**src/rtl/dmac_iochannel_burst_sequencer.sv**
```systemverilog
// AXI burst master for the DMA I/O channel: splits one word-count command into
// boundary-safe bursts and moves the data between a word stream and the bus.
module dmac_iochannel_burst_sequencer #(
  parameter int W_D           = 32,
  parameter int W_EXT_A       = 32,
  parameter int W_BOUNDARY_A  = 12,
  parameter int W_BLEN        = 8,
  parameter int MAX_BURST_LEN = 256,
  parameter int W_SIZE        = 32
) (
  input  logic               ACLK,
  input  logic               ARESETN,
  input  logic               cmd_valid,
  output logic               cmd_ready,
  input  logic               cmd_write,
  input  logic [W_EXT_A-1:0] cmd_addr,
  input  logic [W_SIZE-1:0]  cmd_size,
  output logic               done,
  output logic               err,
  input  logic [W_D-1:0]     wr_data,
  input  logic               wr_valid,
  output logic               wr_ready,
  output logic [W_D-1:0]     rd_data,
  output logic               rd_valid,
  input  logic               rd_ready,
  output logic               awvalid,
  output logic [W_EXT_A-1:0] awaddr,
  output logic [W_BLEN-1:0]  awlen,
  input  logic               awready,
  output logic               wvalid,
  output logic [W_D-1:0]     wdata,
  output logic               wlast,
  input  logic               wready,
  input  logic               bvalid,
  output logic               bready,
  output logic               arvalid,
  output logic [W_EXT_A-1:0] araddr,
  output logic [W_BLEN-1:0]  arlen,
  input  logic               arready,
  input  logic               rvalid,
  input  logic [W_D-1:0]     rdata,
  input  logic               rlast,
  output logic               rready
);

  localparam int WB_SHIFT = $clog2(W_D / 8);
  localparam logic [W_SIZE:0] ONE         = {{W_SIZE{1'b0}}, 1'b1};
  localparam logic [W_SIZE:0] MAX_LEN     = (W_SIZE + 1)'(MAX_BURST_LEN);
  localparam logic [W_SIZE:0] BOUND_BYTES = ONE << W_BOUNDARY_A;

  typedef enum logic [2:0] {
    ST_IDLE  = 3'd0,
    ST_ADDR  = 3'd1,
    ST_WDATA = 3'd2,
    ST_WRESP = 3'd3,
    ST_RDATA = 3'd4
  } state_t;

  state_t               state_r, state_s;
  logic [W_EXT_A-1:0]   addr_r, addr_s, end_addr_s;
  logic [W_SIZE-1:0]    rem_r, rem_s, end_rem_s;
  logic [W_SIZE:0]      beats_r, beats_s, cnt_r, cnt_s;
  logic                 write_r, write_s, err_r, err_s, done_r, done_s;
  logic                 cmd_ready_r, awvalid_r, arvalid_r, bready_r;
  logic                 last_beat_s, finish_s;

  // Beats that fit before the boundary, capped by the burst limit and the words left.
  function automatic logic [W_SIZE:0] burst_beats(input logic [W_BOUNDARY_A-1:0] addr_lo,
                                                  input logic [W_SIZE-1:0]       rem);
    logic [W_SIZE:0] room;
    logic [W_SIZE:0] beats;
    room  = (BOUND_BYTES - {{(W_SIZE + 1 - W_BOUNDARY_A){1'b0}}, addr_lo}) >> WB_SHIFT;
    beats = {1'b0, rem};
    beats = (beats > MAX_LEN) ? MAX_LEN : beats;
    beats = (beats > room) ? room : beats;
    return beats;
  endfunction

  assign last_beat_s = (cnt_r == beats_r - ONE);
  assign end_addr_s  = addr_r + W_EXT_A'(beats_r << WB_SHIFT);
  assign end_rem_s   = rem_r - W_SIZE'(beats_r);

  // Next-state, burst bookkeeping and error/done generation.
  always_comb begin
    state_s  = state_r;
    addr_s   = addr_r;
    rem_s    = rem_r;
    write_s  = write_r;
    beats_s  = beats_r;
    cnt_s    = cnt_r;
    err_s    = err_r;
    done_s   = 1'b0;
    finish_s = 1'b0;
    case (state_r)
      ST_IDLE: begin
        if (cmd_valid && cmd_ready_r) begin
          addr_s  = cmd_addr;
          rem_s   = cmd_size;
          write_s = cmd_write;
          err_s   = 1'b0;
          cnt_s   = {(W_SIZE + 1){1'b0}};
          beats_s = burst_beats(cmd_addr[W_BOUNDARY_A-1:0], cmd_size);
          if (cmd_size == {W_SIZE{1'b0}}) begin
            done_s = 1'b1;
          end else begin
            state_s = ST_ADDR;
          end
        end else begin
          state_s = ST_IDLE;
        end
      end
      ST_ADDR: begin
        if ((awvalid_r && awready) || (arvalid_r && arready)) begin
          state_s = write_r ? ST_WDATA : ST_RDATA;
        end else begin
          state_s = ST_ADDR;
        end
      end
      ST_WDATA: begin
        if (wr_valid && wready) begin
          if (last_beat_s) begin
            cnt_s   = {(W_SIZE + 1){1'b0}};
            state_s = ST_WRESP;
          end else begin
            cnt_s = cnt_r + ONE;
          end
        end else begin
          cnt_s = cnt_r;
        end
      end
      ST_WRESP: begin
        finish_s = bvalid && bready_r;
      end
      ST_RDATA: begin
        if (rvalid && rd_ready) begin
          // rlast must coincide exactly with the computed final beat.
          err_s = err_r | (rlast != last_beat_s);
          if (last_beat_s) begin
            finish_s = 1'b1;
          end else begin
            cnt_s = cnt_r + ONE;
          end
        end else begin
          cnt_s = cnt_r;
        end
      end
      default: state_s = ST_IDLE;
    endcase
    if (finish_s) begin
      addr_s  = end_addr_s;
      rem_s   = end_rem_s;
      cnt_s   = {(W_SIZE + 1){1'b0}};
      beats_s = burst_beats(end_addr_s[W_BOUNDARY_A-1:0], end_rem_s);
      if (end_rem_s == {W_SIZE{1'b0}}) begin
        done_s  = 1'b1;
        state_s = ST_IDLE;
      end else begin
        state_s = ST_ADDR;
      end
    end else begin
      done_s = done_s;
    end
  end

  // State and registered handshake outputs with synchronous reset.
  always_ff @(posedge ACLK) begin
    if (!ARESETN) begin
      state_r     <= ST_IDLE;
      addr_r      <= {W_EXT_A{1'b0}};
      rem_r       <= {W_SIZE{1'b0}};
      beats_r     <= {(W_SIZE + 1){1'b0}};
      cnt_r       <= {(W_SIZE + 1){1'b0}};
      write_r     <= 1'b0;
      err_r       <= 1'b0;
      done_r      <= 1'b0;
      cmd_ready_r <= 1'b0;
      awvalid_r   <= 1'b0;
      arvalid_r   <= 1'b0;
      bready_r    <= 1'b0;
    end else begin
      state_r     <= state_s;
      addr_r      <= addr_s;
      rem_r       <= rem_s;
      beats_r     <= beats_s;
      cnt_r       <= cnt_s;
      write_r     <= write_s;
      err_r       <= err_s;
      done_r      <= done_s;
      cmd_ready_r <= (state_s == ST_IDLE) && !done_s;
      awvalid_r   <= (state_s == ST_ADDR) && write_s;
      arvalid_r   <= (state_s == ST_ADDR) && !write_s;
      bready_r    <= (state_s == ST_WRESP);
    end
  end

  assign cmd_ready = cmd_ready_r;
  assign done      = done_r;
  assign err       = err_r;
  assign awvalid   = awvalid_r;
  assign arvalid   = arvalid_r;
  assign awaddr    = addr_r;
  assign araddr    = addr_r;
  assign awlen     = W_BLEN'(beats_r - ONE);
  assign arlen     = W_BLEN'(beats_r - ONE);
  assign bready    = bready_r;
  assign wvalid    = (state_r == ST_WDATA) && wr_valid;
  assign wr_ready  = (state_r == ST_WDATA) && wready;
  assign wdata     = wr_data;
  assign wlast     = (state_r == ST_WDATA) && last_beat_s;
  assign rd_valid  = (state_r == ST_RDATA) && rvalid;
  assign rready    = (state_r == ST_RDATA) && rd_ready;
  assign rd_data   = rdata;

endmodule

```
**config.mk**
```make
export PLATFORM = ihp-sg13g2
export DESIGN_NAME = dmac_iochannel_burst_sequencer
export DESIGN_NICKNAME = d
export VERILOG_FILES = /design/src/rtl/dmac_iochannel_burst_sequencer.sv
export SDC_FILE = /design/constraint.sdc
export NUM_CORES = 1
export LEC_CHECK = 0
export ABC_CLOCK_PERIOD_IN_PS = 2560
export BUFFER_PORTS_ARGS = -buffer_cell sg13g2_buf_2
export CAP_MARGIN = 10
export CORE_AREA = 20 20 233 236
export DETAILED_ROUTE_END_ITERATION = 10
export DIE_AREA = 0 0 253 256
export GPL_TIMING_DRIVEN = 0
export HOLD_SLACK_MARGIN = 0.08
export SYNTH_ARGS = -nofsm -noshare
export SYNTH_HDL_FRONTEND = slang
export SYNTH_SLANG_ARGS = --single-unit
```
**constraint.sdc**
```tcl
create_clock -name ACLK -period 2.56 [get_ports ACLK]
set_input_delay 0.128 -clock ACLK [delete_from_list [all_inputs] [get_ports ACLK]]
set_output_delay 0.128 -clock ACLK [all_outputs]
set_load 0.02 [all_outputs]
```
== Word-level counts from Yosys, hierarchy flattened ==
Cells that the tools add are included.
Word-level totals
  flip-flop bits (word level): 140
  logic and storage cells: 107
  bits of input ports: 140
  output and inout bits: 155
Operators by class
  bitwise gates (word level): 2
  mux-type cells: 41
  reductions and logical operators: 30
  eq/ne operators: 12
  $lt $le $gt $ge: 4
  add/sub/neg operators: 6
Operators with widths (count)
  two-way mux 32 bit: 10
  two-way mux 33 bit: 8
  one-hot mux 33 bit (3 select lines): 1
  greater-than comparator 32 x 31 -> 1 bit: 2
  greater-than comparator 32 x 9 -> 1 bit, second input constant: 2
  zero test 32 bit: 2
  adder 33 x 1 -> 33 bit, second input constant: 1
  == test 33 bit: 1
  subtractor 33 x 1 -> 33 bit, second input constant: 1
  adder 32 bit: 1
  subtractor 32 bit: 1
  subtractor 13 x 12 -> 14 bit, first input constant: 2
  two-way mux 3 bit: 7
  logical AND 1 bit: 14
  two-way mux 1 bit: 12
  one-hot mux 3 bit (4 select lines): 1
  == test 3 x 2 -> 1 bit, second input constant: 3
  inequality test 2 bit, second input constant: 4
  == test 3 x 1 -> 1 bit, second input constant: 2
  zero test 3 bit: 2
  nonzero test 2 bit: 3
  AND reduction 5 bit: 1
  one-hot mux 1 bit (2 select lines): 2
  OR reduction 2 bit: 2
  other kinds (9): 10

== Logic depth before layout (Yosys ltp) ==
  word-level depth: 8
  mapped depth: 20
  gate-level depth less buffers: 13

== Least setup slack after synthesis ==
No wires, ideal clock.
  path kind: register to register
  from: register addr_r[2], in the netlist araddr[2]
  to: register beats_r[2]
  clock period less this slack: 2460 ps
  setup time: 125 ps
  setup slack: 100 ps
  cell stages (with the launch flop): 20
  required time: 2435 ps
  buffers on the path: 6
  arrival: 2336 ps
  path through: dfrbpq_1 > buf_8 > a22oi_1 > buf_4 > nor3_2 > or4_1 > buf_4 > nand3_1 > xnor2_1 > and3_1 > buf_4 > a22oi_1 > or3_1 > a221oi_1 > and2_1 > a22oi_1 > buf_4 > buf_8 > a221oi_1 > o21ai_1
Between the ends
  cells in the longest elaborated chain, start to end: 5
RTL lines
  start: declaration: RTL line 60  | logic [W_EXT_A-1:0] addr_r, addr_s, end_addr_s;
  start signal: assignment: RTL line 169  | addr_r <= {W_EXT_A{1'b0}};
  start signal: assignment: RTL line 182  | addr_r <= addr_s;
  adder 32 bit *: RTL line 80  | assign end_addr_s = addr_r + W_EXT_A'(beats_r << WB_SHIFT);
  subtractor 13 x 12 -> 14 bit *: RTL line 72  | room = (BOUND_BYTES - {{(W_SIZE + 1 - W_BOUNDARY_A){1'b0}}, addr_lo}) >> WB_SHIFT;
  greater-than comparator 32 x 31 -> 1 bit: RTL line 75  | beats = (beats > room) ? room : beats;
  two-way mux 32 bit *: RTL line 75
  two-way mux 33 bit *: RTL line 149  | if (finish_s) begin
  end signal: assignment: RTL line 171  | beats_r <= {(W_SIZE + 1){1'b0}};
  end signal: assignment: RTL line 184  | beats_r <= beats_s;
  end: declaration: RTL line 62  | logic [W_SIZE:0] beats_r, beats_s, cnt_r, cnt_s;
Mark *: on every way between the ends. The rest lies on a longest branch, timed or not.
A chain may end at the register's enable or synchronous reset.

== Worst setup path after layout ==
  from: register addr_r[3], in the netlist araddr[3]
  to: register beats_r[7]
The elaborated chain is that of the path after synthesis.

==> metrics <==
Layout Nets=roughly 2.2k; initial core utilization=0.397; cells after synthesis=approximately 1.4k; launch point of the worst hold path=cmd_size[2]; transition at the pin with the smallest max-transition slack=between 0.4 and 0.5 ns; clock transition time at the flip-flop clock pins of the worst setup and hold paths=about 0.030 ns; Worst Setup Slack post-DPL=-0.905 ns; share of the synthesized area in compound gates (AO/OA/AOI/OAI)=0.181; via count of the first global-routing pass=about 11k; GR Util All Layers=0.113; H-tree depth=5; maximum number of pins on one net before global-route repair=17; clock tree from TritonCTS=done; Core Region=about 0.045 mm²; max-fanout violation count=1; setup repair after global routing missed its margin=yes; total grt overflow=0; total wirelength of the detailed-routed design=58.5 mm; Peak supply drop=4.53 mV; Post-Place Cells=between 1.5k and 2k; required time of the worst setup path=about 2.8 ns; final cycle utilization of the critical path=1.08; final cell count without fillers=2,034; First DRT Iteration DRCs=756; number of stages on the worst hold path=3; Power Density=248 mW/mm²; HPWL reported at the end of detailed placement=44.0 mm; logic depth of the worst register-to-register path=19; DRT antenna net count=0; main combinational cell family by area after synthesis=simple AND/OR/NAND/NOR gates; final RePlAce weighted congestion=0.597; global-route wire length before repair=83.9 mm; total vias in the final route=about 12k; Filler Cells Inserted=about 2.5k; arrival time at the worst endpoint=slightly below 3 ns; Main synth FF type=sg13g2_dfrbpq_1; number of core rows=56; violated checks=max-fanout violations, negative setup slack; synthesis warning total=1; Reg-to-Reg End=beats_r[7]$_SDFFE_PN0P_; number of diodes added for antenna fixing=0; Metal3 usage=0.165; number of buffers added by the clock tree synthesis step=49; Metal2 Resource Use GR=0.292; I/O Buffers=between 200 and 250; number of iterations in the first detailed-routing pass=4; synth-to-layout area growth=46.9%; critical path class=flop to flop; routed len/inst=roughly 29 µm; class of the most critical hold timing path=primary input to flop; simple logic cell fraction of the synthesized area=0.310; maximum fanout along the worst path=7; outcome=finished, violations left; number of design rule violations left after detail routing=0; insertion delay to the later sink of the worst-skew pair=0.37 ns; max-slew violation count=0; mapped cell area=about 0.018 mm²; Final Power=6.51 mW; synthesized-area fraction occupied by xor and xnor cells=0.0601; height of the die=256 µm; max-cap violation count=0; FF-to-FF Start=araddr[3]$_SDFFE_PN0P_; Hold Path Sink=rem_r[2]$_SDFFE_PN0P_; Die ar.=between 0.06 and 0.07 mm²; number of antenna violations at the first check in global routing=0; total clock sinks=approximately 120; total of flip-flops plus latches after synthesis=116; static power due to leakage=about 1400 nW; worst-case headroom to the max-slew limit=0.828; Global Route Metal4 Usage=0.00942; layer with the highest usage after global routing=Metal2; final setup vio count=24; type of origin of the critical path=flop; type of destination of the critical path=flop; Seq/Total Area, Yosys=0.318; tap cell count=0; Fin Clk Skew=between 0.008 and 0.009 ns; fmax=between 0.3 and 0.4 GHz; unique cell type count in the Yosys netlist=37; setup slack after layout=-0.203 ns; average footprint of a synthesized cell=between 10 and 15 µm²; I/O pin count=between 200 and 300; share of layout cells above drive strength 1=0.228; number of vias per cell=a little over 6; final hold violations=0; reg2reg setup slack=-0.20 ns; share of cell area taken by muxes after synthesis=0.0112; deepest clock path buffer count=3; overall die width=between 200 and 300 µm; crit path time final=between 2 and 3 ns; share of the core filled with cells=0.583; cell chosen for the clock root=sg13g2_buf_8
[per-layer routing]
layer   up-vias  wire length (µm)
Metal1     5994                 -
Metal5        -                95
Metal2     5639             29400
Metal3      686             23900
Metal4       14              5110
[placed cells by master (no fill, tap or decap), types with 58 or more instances in the layout]
cell type / instances
sg13g2_dfrbpq_1: 108
sg13g2_nand2_1: 106
sg13g2_buf_8: 67
sg13g2_inv_1: 62
sg13g2_nor2_1: 147
sg13g2_dlygate4sd3_1: 58
sg13g2_o21ai_1: 92
sg13g2_buf_1: 291
sg13g2_buf_2: 252
sg13g2_nand3_1: 61
sg13g2_a21oi_1: 77
sg13g2_tiehi: 116
[how the worst max path moves through the flow]
stage	slack (ns)	startpoint	endpoint	depth (start not counted)
finish	-0.20	araddr[3]$_SDFFE_PN0P_	beats_r[7]$_SDFFE_PN0P_	19
global route	-0.29	araddr[3]$_SDFFE_PN0P_	beats_r[7]$_SDFFE_PN0P_	19
CTS	-0.03	beats_r[2]$_SDFFE_PN0P_	beats_r[7]$_SDFFE_PN0P_	20
detailed placement	-0.91	beats_r[0]$_SDFFE_PN0P_	araddr[6]$_SDFFE_PN0P_	19
global placement	-0.44	beats_r[0]$_SDFFE_PN0P_	beats_r[7]$_SDFFE_PN0P_	15
floorplan	0.1	araddr[2]$_SDFFE_PN0P_	beats_r[2]$_SDFFE_PN0P_	19
[registers in the layout (all words and copies together), names as in the netlist]
register,cells
write_r,1
rem_r,32
araddr,32
bready,1
state_r,3
beats_r,9
done,1
arvalid,1
cnt_r,33
awvalid,1
cmd_ready,1
err,1
[where the power goes]
part | internal (mW) | switching [mW]
Sequential | 2.55 | 0.0484
Clock | 1.86 | 0.817
Combinational | 0.556 | 0.682
[cell usage after synthesis (8+ instances only)]
| library cell | count | area [µm²] |
|---|---|---|
| sg13g2_nor3_1 | 55 | 499 |
| sg13g2_xor2_1 | 33 | 479 |
| sg13g2_or3_1 | 11 | 140 |
| sg13g2_nand2_1 | 113 | 820 |
| sg13g2_o21ai_1 | 92 | 835 |
| sg13g2_a221oi_1 | 52 | 755 |
| sg13g2_nand4_1 | 22 | 240 |
| sg13g2_or4_1 | 10 | 145 |
| sg13g2_nor4_1 | 32 | 348 |
| sg13g2_nand3b_1 | 18 | 229 |
| sg13g2_a21oi_1 | 95 | 862 |
| sg13g2_and3_1 | 10 | 127 |
| sg13g2_buf_1 | 171 | 1240 |
| sg13g2_a21o_1 | 29 | 368 |
| sg13g2_buf_2 | 26 | 236 |
| sg13g2_nand2b_1 | 31 | 281 |
| sg13g2_dfrbpq_1 | 116 | 5680 |
| sg13g2_xnor2_1 | 41 | 595 |
| sg13g2_and2_1 | 31 | 281 |
| sg13g2_nor2_1 | 161 | 1170 |
| sg13g2_or2_1 | 19 | 172 |
| sg13g2_mux2_1 | 11 | 200 |
| sg13g2_inv_1 | 51 | 278 |
| sg13g2_a22oi_1 | 36 | 391 |
| sg13g2_buf_8 | 8 | 189 |
| sg13g2_nand3_1 | 61 | 553 |
| sg13g2_nor2b_1 | 32 | 290 |
| sg13g2_buf_4 | 12 | 174 |
[cells by family (layout without fill, tap and decap cells)]
group / after synthesis / count (layout)
AOI/OAI and AO/OA: 306 / 306
xor gates and xnor gates: 74 / 74
buffers and inverters: 268 / 788
DFF: 116 / 116
muxes: 11 / 11
other: 1 / 116
and+or+nand+nor: 623 / 623
[layout make-up]
class                   count  area (µm²)  area share
multi-input cells        1014       10400       0.396
flip-flops and latches    116        5700       0.217
repair buffers            474        5350       0.204
plain buffers             202        2100      0.0802
clock buffers              49        1500      0.0573
tie cells                 116         842      0.0321
inverters                  51         279      0.0107
clock inverters            12        65.3     0.00249
[timing repair]
item	4_1_cts	5_1_grt
setup buffers	71	77
endpoints found under the hold margin	58	0
hold buffers	58	0
endpoints found under the setup margin	113	93
pin swaps	51	93
resized for setup	115	136
[worst max-delay path, stage by stage, from the launching register on]
cell,delay (ns)
sg13g2_dfrbpq_2,0.19
sg13g2_buf_8,0.08
sg13g2_a22oi_1,0.09
sg13g2_buf_4,0.13
sg13g2_nor3_2,0.06
sg13g2_or4_1,0.27
sg13g2_buf_1,0.10
sg13g2_a21oi_2,0.11
sg13g2_or3_1,0.13
sg13g2_and2_1,0.18
sg13g2_a22oi_1,0.15
sg13g2_or3_1,0.18
sg13g2_a221oi_1,0.19
sg13g2_nand3_1,0.12
sg13g2_a22oi_1,0.11
sg13g2_buf_4,0.12
sg13g2_buf_8,0.08
sg13g2_buf_16,0.07
sg13g2_nand3b_1,0.06
sg13g2_nand3_1,0.17
[metrics by stage]
| step | hold WS, ns | setup TNS (ns) | cell area, µm² |
|---|---|---|---|
| global route | 0.0950 | -10.60 | 26200 |
| finish | 0.102 | -1.73 | 26200 |
| global placement | 0.311 | -27.39 | 20700 |
| floorplan | 0.234 | 0 | 18700 |
| CTS | 0.0825 | -0.0591 | 24600 |
| detailed placement | 0.316 | -64.96 | 21000 |
Power figures use the tool's default switching activity.
